===== src/rtl/control_param_n_if.sv =====
// Sequencer bus: job control, bank read data, steered lanes and memory/MAC controls.
interface control_param_n_if #(
  parameter int unsigned DATA_WIDTH           = 16,
  parameter int unsigned IFMAP_PAR            = 4,
  parameter int unsigned NUM_GROUPS           = 2,
  parameter int unsigned COUNT_SLOAD_BITWIDTH = 4
);
  localparam int unsigned INPUT_NUM_MEM = IFMAP_PAR * NUM_GROUPS;
  localparam int unsigned GROUP_W       = (NUM_GROUPS > 1) ? $clog2(NUM_GROUPS) : 1;

  logic                                  enable;
  logic                                  stall;
  logic [DATA_WIDTH*INPUT_NUM_MEM-1:0]   in_feature_q_a_all;
  logic [DATA_WIDTH*INPUT_NUM_MEM-1:0]   in_feature_q_b_all;
  logic [DATA_WIDTH*IFMAP_PAR-1:0]       in_feature_q_a_mux_all;
  logic [DATA_WIDTH*IFMAP_PAR-1:0]       in_feature_q_b_mux_all;
  logic                                  in_feature_rden_a;
  logic                                  in_feature_rden_b;
  logic                                  weight_rden_a;
  logic                                  weight_rden_b;
  logic                                  in_feature_wren_a;
  logic                                  in_feature_wren_b;
  logic                                  weight_wren_a;
  logic                                  weight_wren_b;
  logic                                  enable_addrger;
  logic                                  enable_weightaddrger;
  logic                                  enable_mult;
  logic                                  clear_mult;
  logic                                  accum_sload;
  logic [COUNT_SLOAD_BITWIDTH-1:0]       count_sload;
  logic [GROUP_W-1:0]                    group;
  logic                                  start;
  logic                                  conv_done;
  logic                                  busy;

  // Scheduler / memory side.
  modport master (
    output enable, stall, in_feature_q_a_all, in_feature_q_b_all,
    input  in_feature_q_a_mux_all, in_feature_q_b_mux_all,
           in_feature_rden_a, in_feature_rden_b, weight_rden_a, weight_rden_b,
           in_feature_wren_a, in_feature_wren_b, weight_wren_a, weight_wren_b,
           enable_addrger, enable_weightaddrger, enable_mult, clear_mult,
           accum_sload, count_sload, group, start, conv_done, busy
  );

  // Sequencer side.
  modport slave (
    input  enable, stall, in_feature_q_a_all, in_feature_q_b_all,
    output in_feature_q_a_mux_all, in_feature_q_b_mux_all,
           in_feature_rden_a, in_feature_rden_b, weight_rden_a, weight_rden_b,
           in_feature_wren_a, in_feature_wren_b, weight_wren_a, weight_wren_b,
           enable_addrger, enable_weightaddrger, enable_mult, clear_mult,
           accum_sload, count_sload, group, start, conv_done, busy
  );
endinterface


===== src/rtl/control_param_n.sv =====
// Convolution-engine sequencer: one output-feature-map pass per job with
// fill/run/drain phasing, stall, abort and channel-group lane steering.
module control_param_n #(
  parameter int unsigned DATA_WIDTH                = 16,
  parameter int unsigned IFMAP_PAR                 = 4,
  parameter int unsigned NUM_GROUPS                = 2,
  parameter int unsigned NUM_ONE_PIXEL_CYCLE       = 13,
  parameter int unsigned NUM_ONE_PIXEL_CYCLE_INTER = 13,
  parameter int unsigned PIPE_DELAY                = 4,
  parameter int unsigned OUT_FEATURE_WIDTH         = 32,
  parameter int unsigned OUT_FEATURE_HEIGHT        = 32,
  parameter int unsigned NUM_ONEMULT               = 1,
  parameter int unsigned COUNT_SLOAD_BITWIDTH      = 4,
  parameter int unsigned COUNT_CONV_DONE_BITWIDTH  = 12
) (
  input  logic               clock,
  input  logic               reset,
  control_param_n_if.slave   bus
);

  localparam int unsigned INPUT_NUM_MEM = IFMAP_PAR * NUM_GROUPS;
  localparam int unsigned TOTAL         = OUT_FEATURE_WIDTH * OUT_FEATURE_HEIGHT * NUM_ONEMULT;
  localparam int unsigned GROUP_W       = (NUM_GROUPS > 1) ? $clog2(NUM_GROUPS) : 1;
  localparam int unsigned BANK_W        = (INPUT_NUM_MEM > 1) ? $clog2(INPUT_NUM_MEM) : 1;
  localparam int unsigned PHASE_W       = $clog2(PIPE_DELAY + 1);
  localparam int unsigned CS_W          = COUNT_SLOAD_BITWIDTH;
  localparam int unsigned PIX_W         = COUNT_CONV_DONE_BITWIDTH;

  typedef enum logic [2:0] {
    S_IDLE  = 3'd0,
    S_FILL  = 3'd1,
    S_RUN   = 3'd2,
    S_DRAIN = 3'd3,
    S_DONE  = 3'd4
  } state_e;

  state_e             state_q, state_d;
  logic [PHASE_W-1:0] phase_q, phase_d;
  logic [CS_W-1:0]    cs_q, cs_d;
  logic [PIX_W-1:0]   pix_q, pix_d;
  logic [PIX_W-1:0]   pix_inc;
  logic [GROUP_W-1:0] grp_q, grp_d;
  logic               start_q, start_d;
  logic               done_q, done_d;
  logic               clear_q, clear_d;
  logic               rden_q, rden_d;
  logic               wren_q;
  logic               active;

  assign pix_inc = pix_q + PIX_W'(1);
  assign active  = (state_q == S_FILL) || (state_q == S_RUN) || (state_q == S_DRAIN);

  // State and counter registers.
  always_ff @(posedge clock) begin
    if (reset) begin
      state_q <= S_IDLE;
      phase_q <= '0;
      cs_q    <= '0;
      pix_q   <= '0;
      grp_q   <= '0;
      start_q <= 1'b0;
      done_q  <= 1'b0;
      clear_q <= 1'b0;
      rden_q  <= 1'b0;
      wren_q  <= 1'b0;
    end else begin
      state_q <= state_d;
      phase_q <= phase_d;
      cs_q    <= cs_d;
      pix_q   <= pix_d;
      grp_q   <= grp_d;
      start_q <= start_d;
      done_q  <= done_d;
      clear_q <= clear_d;
      rden_q  <= rden_d;
      wren_q  <= 1'b0;
    end
  end

  // Next-state and counter sequencing; abort and stall handled per phase.
  always_comb begin
    state_d = state_q;
    phase_d = phase_q;
    cs_d    = cs_q;
    pix_d   = pix_q;
    grp_d   = grp_q;
    start_d = start_q;
    done_d  = done_q;
    clear_d = 1'b0;

    unique case (state_q)
      S_IDLE: begin
        start_d = 1'b0;
        done_d  = 1'b0;
        if (bus.enable) begin
          state_d = S_FILL;
          clear_d = 1'b1;
          phase_d = '0;
          cs_d    = '0;
          pix_d   = '0;
          grp_d   = '0;
        end
      end
      S_FILL, S_DRAIN: begin
        if (!bus.enable) begin
          state_d = S_IDLE;
        end else if (!bus.stall) begin
          if (phase_q == PHASE_W'(PIPE_DELAY - 1)) begin
            phase_d = '0;
            if (state_q == S_FILL) begin
              state_d = S_RUN;
            end else begin
              state_d = S_DONE;
              done_d  = 1'b1;
            end
          end else begin
            phase_d = phase_q + PHASE_W'(1);
          end
        end
      end
      S_RUN: begin
        if (!bus.enable) begin
          state_d = S_IDLE;
        end else if (!bus.stall) begin
          if (cs_q == CS_W'(NUM_ONE_PIXEL_CYCLE - 1)) begin
            cs_d    = '0;
            pix_d   = pix_inc;
            start_d = 1'b1;
            grp_d   = (grp_q == GROUP_W'(NUM_GROUPS - 1)) ? '0 : grp_q + GROUP_W'(1);
            if (pix_inc == PIX_W'(TOTAL)) begin
              state_d = S_DRAIN;
            end
          end else begin
            cs_d = cs_q + CS_W'(1);
          end
        end
      end
      S_DONE: begin
        done_d = 1'b1;
        if (!bus.enable) begin
          state_d = S_IDLE;
        end
      end
      default: state_d = S_IDLE;
    endcase

    // Any return to IDLE (abort or acknowledge) wipes the job context.
    if (state_q != S_IDLE && state_d == S_IDLE) begin
      phase_d = '0;
      cs_d    = '0;
      pix_d   = '0;
      grp_d   = '0;
      start_d = 1'b0;
      done_d  = 1'b0;
    end

    rden_d = (state_d == S_FILL) || (state_d == S_RUN) || (state_d == S_DRAIN);
  end

  // Unpack bank read data for group-based indexing.
  logic [DATA_WIDTH-1:0] bank_a [INPUT_NUM_MEM];
  logic [DATA_WIDTH-1:0] bank_b [INPUT_NUM_MEM];

  for (genvar k = 0; k < INPUT_NUM_MEM; k++) begin : g_bank
    assign bank_a[k] = bus.in_feature_q_a_all[k*DATA_WIDTH +: DATA_WIDTH];
    assign bank_b[k] = bus.in_feature_q_b_all[k*DATA_WIDTH +: DATA_WIDTH];
  end

  // Lane steering: lane i reads bank group*IFMAP_PAR+i, zeroed past the valid taps.
  logic [DATA_WIDTH*IFMAP_PAR-1:0] mux_a;
  logic [DATA_WIDTH*IFMAP_PAR-1:0] mux_b;
  logic                            tap_a_ok;
  logic                            tap_b_ok;
  logic [BANK_W-1:0]               sel;

  always_comb begin
    mux_a    = '0;
    mux_b    = '0;
    sel      = '0;
    tap_a_ok = (32'(cs_q) < NUM_ONE_PIXEL_CYCLE_INTER);
    tap_b_ok = ((32'(cs_q) + 32'd1) < NUM_ONE_PIXEL_CYCLE_INTER);
    for (int unsigned i = 0; i < IFMAP_PAR; i++) begin
      sel = BANK_W'(32'(grp_q) * IFMAP_PAR + i);
      mux_a[i*DATA_WIDTH +: DATA_WIDTH] = tap_a_ok ? bank_a[sel] : '0;
      mux_b[i*DATA_WIDTH +: DATA_WIDTH] = tap_b_ok ? bank_b[sel] : '0;
    end
  end

  assign bus.in_feature_q_a_mux_all = mux_a;
  assign bus.in_feature_q_b_mux_all = mux_b;

  assign bus.in_feature_rden_a    = rden_q;
  assign bus.in_feature_rden_b    = rden_q;
  assign bus.weight_rden_a        = rden_q;
  assign bus.weight_rden_b        = rden_q;
  assign bus.in_feature_wren_a    = wren_q;
  assign bus.in_feature_wren_b    = wren_q;
  assign bus.weight_wren_a        = wren_q;
  assign bus.weight_wren_b        = wren_q;

  // Advance strobes drop in the same cycle a stall is raised.
  assign bus.enable_addrger       = active && !bus.stall;
  assign bus.enable_weightaddrger = active && !bus.stall;
  assign bus.enable_mult          = active && !bus.stall;

  assign bus.clear_mult  = clear_q;
  assign bus.accum_sload = (state_q == S_RUN) && (cs_q == '0);
  assign bus.count_sload = cs_q;
  assign bus.group       = grp_q;
  assign bus.start       = start_q;
  assign bus.conv_done   = done_q;
  assign bus.busy        = (state_q != S_IDLE);

endmodule


===== src/flat_wrapper.sv =====
// flat-port wrapper written by rule: the top's interface ports become plain ports
module control_param_n_flat 
#(
  parameter int unsigned DATA_WIDTH                = 16,
  parameter int unsigned IFMAP_PAR                 = 4,
  parameter int unsigned NUM_GROUPS                = 2,
  parameter int unsigned NUM_ONE_PIXEL_CYCLE       = 13,
  parameter int unsigned NUM_ONE_PIXEL_CYCLE_INTER = 13,
  parameter int unsigned PIPE_DELAY                = 4,
  parameter int unsigned OUT_FEATURE_WIDTH         = 32,
  parameter int unsigned OUT_FEATURE_HEIGHT        = 32,
  parameter int unsigned NUM_ONEMULT               = 1,
  parameter int unsigned COUNT_SLOAD_BITWIDTH      = 4,
  parameter int unsigned COUNT_CONV_DONE_BITWIDTH  = 12
)
  (clock, reset, bus_enable, bus_stall, bus_in_feature_q_a_all, bus_in_feature_q_b_all, bus_in_feature_q_a_mux_all, bus_in_feature_q_b_mux_all, bus_in_feature_rden_a, bus_in_feature_rden_b, bus_weight_rden_a, bus_weight_rden_b, bus_in_feature_wren_a, bus_in_feature_wren_b, bus_weight_wren_a, bus_weight_wren_b, bus_enable_addrger, bus_enable_weightaddrger, bus_enable_mult, bus_clear_mult, bus_accum_sload, bus_count_sload, bus_group, bus_start, bus_conv_done, bus_busy);
  control_param_n_if #(.DATA_WIDTH(DATA_WIDTH), .IFMAP_PAR(IFMAP_PAR), .NUM_GROUPS(NUM_GROUPS), .COUNT_SLOAD_BITWIDTH(COUNT_SLOAD_BITWIDTH)) bus_i ();
  input  logic clock;
  input  logic reset;
  input wire logic [$bits(bus_i.enable)-1:0] bus_enable;
  input wire logic [$bits(bus_i.stall)-1:0] bus_stall;
  input wire logic [$bits(bus_i.in_feature_q_a_all)-1:0] bus_in_feature_q_a_all;
  input wire logic [$bits(bus_i.in_feature_q_b_all)-1:0] bus_in_feature_q_b_all;
  output wire logic [$bits(bus_i.in_feature_q_a_mux_all)-1:0] bus_in_feature_q_a_mux_all;
  output wire logic [$bits(bus_i.in_feature_q_b_mux_all)-1:0] bus_in_feature_q_b_mux_all;
  output wire logic [$bits(bus_i.in_feature_rden_a)-1:0] bus_in_feature_rden_a;
  output wire logic [$bits(bus_i.in_feature_rden_b)-1:0] bus_in_feature_rden_b;
  output wire logic [$bits(bus_i.weight_rden_a)-1:0] bus_weight_rden_a;
  output wire logic [$bits(bus_i.weight_rden_b)-1:0] bus_weight_rden_b;
  output wire logic [$bits(bus_i.in_feature_wren_a)-1:0] bus_in_feature_wren_a;
  output wire logic [$bits(bus_i.in_feature_wren_b)-1:0] bus_in_feature_wren_b;
  output wire logic [$bits(bus_i.weight_wren_a)-1:0] bus_weight_wren_a;
  output wire logic [$bits(bus_i.weight_wren_b)-1:0] bus_weight_wren_b;
  output wire logic [$bits(bus_i.enable_addrger)-1:0] bus_enable_addrger;
  output wire logic [$bits(bus_i.enable_weightaddrger)-1:0] bus_enable_weightaddrger;
  output wire logic [$bits(bus_i.enable_mult)-1:0] bus_enable_mult;
  output wire logic [$bits(bus_i.clear_mult)-1:0] bus_clear_mult;
  output wire logic [$bits(bus_i.accum_sload)-1:0] bus_accum_sload;
  output wire logic [$bits(bus_i.count_sload)-1:0] bus_count_sload;
  output wire logic [$bits(bus_i.group)-1:0] bus_group;
  output wire logic [$bits(bus_i.start)-1:0] bus_start;
  output wire logic [$bits(bus_i.conv_done)-1:0] bus_conv_done;
  output wire logic [$bits(bus_i.busy)-1:0] bus_busy;
  assign bus_i.enable = bus_enable;
  assign bus_i.stall = bus_stall;
  assign bus_i.in_feature_q_a_all = bus_in_feature_q_a_all;
  assign bus_i.in_feature_q_b_all = bus_in_feature_q_b_all;
  assign bus_in_feature_q_a_mux_all = bus_i.in_feature_q_a_mux_all;
  assign bus_in_feature_q_b_mux_all = bus_i.in_feature_q_b_mux_all;
  assign bus_in_feature_rden_a = bus_i.in_feature_rden_a;
  assign bus_in_feature_rden_b = bus_i.in_feature_rden_b;
  assign bus_weight_rden_a = bus_i.weight_rden_a;
  assign bus_weight_rden_b = bus_i.weight_rden_b;
  assign bus_in_feature_wren_a = bus_i.in_feature_wren_a;
  assign bus_in_feature_wren_b = bus_i.in_feature_wren_b;
  assign bus_weight_wren_a = bus_i.weight_wren_a;
  assign bus_weight_wren_b = bus_i.weight_wren_b;
  assign bus_enable_addrger = bus_i.enable_addrger;
  assign bus_enable_weightaddrger = bus_i.enable_weightaddrger;
  assign bus_enable_mult = bus_i.enable_mult;
  assign bus_clear_mult = bus_i.clear_mult;
  assign bus_accum_sload = bus_i.accum_sload;
  assign bus_count_sload = bus_i.count_sload;
  assign bus_group = bus_i.group;
  assign bus_start = bus_i.start;
  assign bus_conv_done = bus_i.conv_done;
  assign bus_busy = bus_i.busy;
  control_param_n #(.DATA_WIDTH(DATA_WIDTH), .IFMAP_PAR(IFMAP_PAR), .NUM_GROUPS(NUM_GROUPS), .NUM_ONE_PIXEL_CYCLE(NUM_ONE_PIXEL_CYCLE), .NUM_ONE_PIXEL_CYCLE_INTER(NUM_ONE_PIXEL_CYCLE_INTER), .PIPE_DELAY(PIPE_DELAY), .OUT_FEATURE_WIDTH(OUT_FEATURE_WIDTH), .OUT_FEATURE_HEIGHT(OUT_FEATURE_HEIGHT), .NUM_ONEMULT(NUM_ONEMULT), .COUNT_SLOAD_BITWIDTH(COUNT_SLOAD_BITWIDTH), .COUNT_CONV_DONE_BITWIDTH(COUNT_CONV_DONE_BITWIDTH)) u_core (.clock(clock), .reset(reset), .bus(bus_i));
endmodule

===== config.mk =====
export PLATFORM = asap7
export DESIGN_NAME = control_param_n_flat
export DESIGN_NICKNAME = d
export VERILOG_FILES = /design/src/rtl/control_param_n_if.sv /design/src/rtl/control_param_n.sv /design/src/flat_wrapper.sv
export SDC_FILE = /design/constraint.sdc
export NUM_CORES = 1
export LEC_CHECK = 0
export BUFFER_PORTS_ARGS = -buffer_cell BUFx2_ASAP7_75t_R
export CORE_MARGIN = 3
export CORE_UTILIZATION = 45
export CORNER = TC
export CTS_CLUSTER_DIAMETER = 30
export CTS_CLUSTER_SIZE = 28
export DETAILED_ROUTE_END_ITERATION = 10
export MAX_ROUTING_LAYER = M5
export PLACE_DENSITY = 0.95
export SYNTH_ARGS = -nofsm -noshare
export SYNTH_HDL_FRONTEND = slang
export SYNTH_SLANG_ARGS = --single-unit
export TNS_END_PERCENT = 10

===== constraint.sdc =====
# times in ps, capacitances in fF
create_clock -name clock -period 460 [get_ports clock]
set_input_delay 23 -clock clock [delete_from_list [all_inputs] [get_ports clock]]
set_output_delay 23 -clock clock [all_outputs]
set_load 0.5 [all_outputs]

==> impl_results.md <==
- Run status: finished clean
- Clock edge transition at the registers on the reported setup and hold paths: 30 ps
- Pin count of the biggest net entering global routing: 130
- Sequential area share after synthesis: 0.1311
- Number of warnings printed during yosys synthesis: 1
- Clock insertion delay at the later pin of the skew report: about 56 ps
- Average size of a mapped cell: around 0.098 sq um
- Slew at the pin closest to its max-slew limit: 274.0 ps
- TritonCTS Buffers: 3
- Final Max Tran Viols: 0
- Overall Power: 0.0002428 W
- Slowest stage delay, CP: approximately 80 ps
- Netlist area before placement: 60.06 sq um
- Cells along the critical path: BUFx6f -> AND2x2 -> AO21x1 -> AND2x2 -> BUFx2
- # port buffers: 404
- Worst hold path type: input port to flop
- First-pass GRT wire length: between 4000 and 5000 um
- DRT antenna net count: 0
- CTS tree: done
- Area enclosed by the die boundary: 308.1 sq um
- Fraction of registers with async set/reset: 0
- Combined global-route utilization of all metal layers: 0.1629
- Length of the first detailed-routing pass in iterations: 4
- Number of fillers in the final layout: around 670
- Total power divided by cell area: 2738 nW/um^2
- Die Ht: 17.55 um
- Maximum capacitance violations: 0
- Fraction of layout instances using a drive strength above 1: 0.7397
- Vias in the first global route: 6151
- HPWL reported at the end of detailed placement: 3055 um
- Maximum frequency from static timing analysis: 2.471 GHz
- Type of element launching the critical path: flop
- Normalized max-slew margin: 0.1438
- Number of endpoints with negative hold slack in the final report: 0
- Nets: 1233
- ANT cells: 0
- Yosys top cell area share: 0.3860
- Num rows: 41
- Dominant register cell in the synthesized netlist: DFFHQNx1_ASAP7_75t_R
- Worst Path Required: around 440 ps
- Leading post-synthesis cells by cell area: AND2x2_ASAP7_75t_R 39%, AO21x1_ASAP7_75t_R 20%, DFFHQNx1_ASAP7_75t_R 13%
- Top cell type by total area after synthesis: AND2x2_ASAP7_75t_R
- Number of violations reported at the end of detailed-routing iteration 0: roughly 250
- Cell at the root of the clock tree: BUFx4_ASAP7_75t_R
- Core area: 127.3 sq um
- Top cell types by occurrence after synthesis: 265 x AND2x2_ASAP7_75t_R, 134 x AO21x1_ASAP7_75t_R, 53 x BUFx2_ASAP7_75t_R, 27 x DFFHQNx1_ASAP7_75t_R, 20 x INVx1_ASAP7_75t_R
- Kind of capture point of the worst setup path: output pin
- Die extent in x: roughly 18 um
- Setup violations, final: 0
- Crit path kind: flop to output pin
- Maximum root-to-sink buffer count: 2
- Lkg Pwr: 78.45 nW
- #FFs+latches synth: 27
- DRC violations left: 0
- Number of H-tree levels: 1
- Initial standard-cell utilization of the core: 0.4717
- Yosys cell types: 31
- Area Overhead vs Synth: 47.66%
- Final worst path period share: 0.8799
- Endpoint arrival time on the critical path: 382 ps
- RSZ-0062 raised after global routing: false
- Maximum fanout count along the critical path: 129
- Sum of negative setup slack: 0 ps
- Overall overflow remaining after global route: 0
- # clock sinks: 27
- Number of setup buffers added after CTS: 0
- Cell count after synthesis: a little over 600
- Total wire length: 3457 um
- Library cell appearing most often on the critical path: AND2x2_ASAP7_75t_R
- Library cell with the highest instance count after synthesis: AND2x2_ASAP7_75t_R
- Maximum ir drop on the vdd rail: 1.404 mV
- Slowest-stage cell, CP: DFFHQNx3_ASAP7_75t_R
- Worst clock skew on the final layout: ~3.6 ps
- Number of primary I/O pins: 409
- Via count: 7239
- Vias per inst: 6.868
- Clock period minus worst slack: 404.8 ps
- WL/cell: 3.280 um
- Last weighted congestion value of the routability-driven placer: 0.7486
==> final cells by class <==
type / count / area (sq um) / area share
timing repair buffer: 410 / 30.01 / 0.3384
multi-input combinational: 506 / 46.73 / 0.5270
inverter: 21 / 0.9623 / 0.01085
tie: 4 / 0.1750 / 0.001973
tap: 82 / 2.391 / 0.02696
clock buffer: 4 / 0.5103 / 0.005755
sequential: 27 / 7.902 / 0.08912
==> routing by layer <==
metal | routed length, um | vias up | global-route usage
M3 | 1434 | 781 | 0.2404
M5 | 430 | 0 | 0.07354
M7 | 0 | - | -
M1 | - | 2713 | -
M6 | 0 | 0 | -
M4 | 725 | 266 | 0.1043
M2 | 866 | 3479 | 0.2016
==> cells by family (layout without fill, tap and decap cells) <==
family                    after synthesis  after routing  synth area share
other                                   1              4         0.0007283
and+or+nand+nor                       321            321            0.4746
AOI/OAI and AO/OA                     174            174            0.2739
xor gates and xnor gates               11             11           0.02962
DFF                                    27             27            0.1311
buffers and inverters                  79            435           0.09007
==> report_power, final <==
| part | switching (W) | total [W] | leakage (nW) | internal [W] |
|---|---|---|---|---|
| registers | 0.00000111 | 0.0000711 | 6.05 | 0.0000700 |
| logic | 0.0000403 | 0.000129 | 71.7 | 0.0000889 |
| clock network | 0.0000213 | 0.0000424 | 0.665 | 0.0000210 |
==> stage by stage <==
stage               hold WS (ps)    util  cell area [sq um]  instances  setup slack [ps]
finish                     15.44  0.6964              88.68       1054             55.24
global route               16.86  0.6964              88.68       1054             84.62
CTS                        15.46  0.6964              88.68       1054             101.1
detailed placement         57.67  0.6913              88.02       1048             140.2
global placement           57.47  0.6913              88.02       1048             143.8
floorplan                  34.48       -              60.19        616             207.9
==> registers in the layout, summed over array words and instances, names as in the netlist <==
register,flops
u_core.bus.conv_done,1
u_core.bus.group,1
u_core.bus.start,1
u_core.pix_q,12
u_core.bus.count_sload,4
u_core.bus.in_feature_rden_a,1
u_core.state_q,3
u_core.phase_q,3
u_core.bus.clear_mult,1
==> worst max-delay path: cells and delay by family, from the launching register on <==
kind            cells  cell delay, ps
compound gates      1              23
simple gates        2              86
flops               1              79
buf+inv             2              59
==> path summary, 6_finish.rpt <==
path,from,to,slack [ps],depth (start not counted)
worst max-delay path,u_core.bus.group,bus_in_feature_q_a_mux_all[12],55,5
worst min-delay path,bus_enable,u_core.bus.clear_mult,15,3
worst max register to register,u_core.bus.count_sload[3],u_core.pix_q[7],149,6
worst min register to register,u_core.pix_q[7],u_core.pix_q[7],58,1
==> placed cells by master, fill, tap and decap left out <==
master,synthesis,final
DFFHQNx1_ASAP7_75t_R,27,26
XOR2x2_ASAP7_75t_R,2,2
INVx2_ASAP7_75t_R,1,1
OAI21x1_ASAP7_75t_R,8,8
AND2x2_ASAP7_75t_R,265,265
OA21x2_ASAP7_75t_R,13,13
AND4x1_ASAP7_75t_R,3,3
AO32x1_ASAP7_75t_R,5,5
OR5x1_ASAP7_75t_R,3,3
TIELOx1_ASAP7_75t_R,1,4
OR4x1_ASAP7_75t_R,5,5
XNOR2x2_ASAP7_75t_R,8,8
NOR3x1_ASAP7_75t_R,1,1
BUFx3_ASAP7_75t_R,2,3
NAND2x1_ASAP7_75t_R,5,5
BUFx2_ASAP7_75t_R,53,406
AO21x1_ASAP7_75t_R,134,134
BUFx4_ASAP7_75t_R,0,3
AND3x1_ASAP7_75t_R,8,8
AOI21x1_ASAP7_75t_R,1,1
DFFHQNx3_ASAP7_75t_R,0,1
AND3x4_ASAP7_75t_R,1,1
INVx3_ASAP7_75t_R,0,1
OR3x1_ASAP7_75t_R,11,11
OAI22x1_ASAP7_75t_R,4,4
OR2x4_ASAP7_75t_R,1,1
AO22x1_ASAP7_75t_R,1,1
INVx1_ASAP7_75t_R,20,19
OR2x2_ASAP7_75t_R,6,6
BUFx10_ASAP7_75t_R,0,1
BUFx6f_ASAP7_75t_R,3,1
NOR2x1_ASAP7_75t_R,12,12
XNOR2x1_ASAP7_75t_R,1,1
OA211x2_ASAP7_75t_R,6,6
AOI211x1_ASAP7_75t_R,2,2
==> what timing repair did <==
item                      4_1_cts  5_1_grt
gates resized for setup         0        0
hold endpoints to repair        1        0
hold buffers                    2        0
Note: power is estimated with default switching activity, not from simulation.
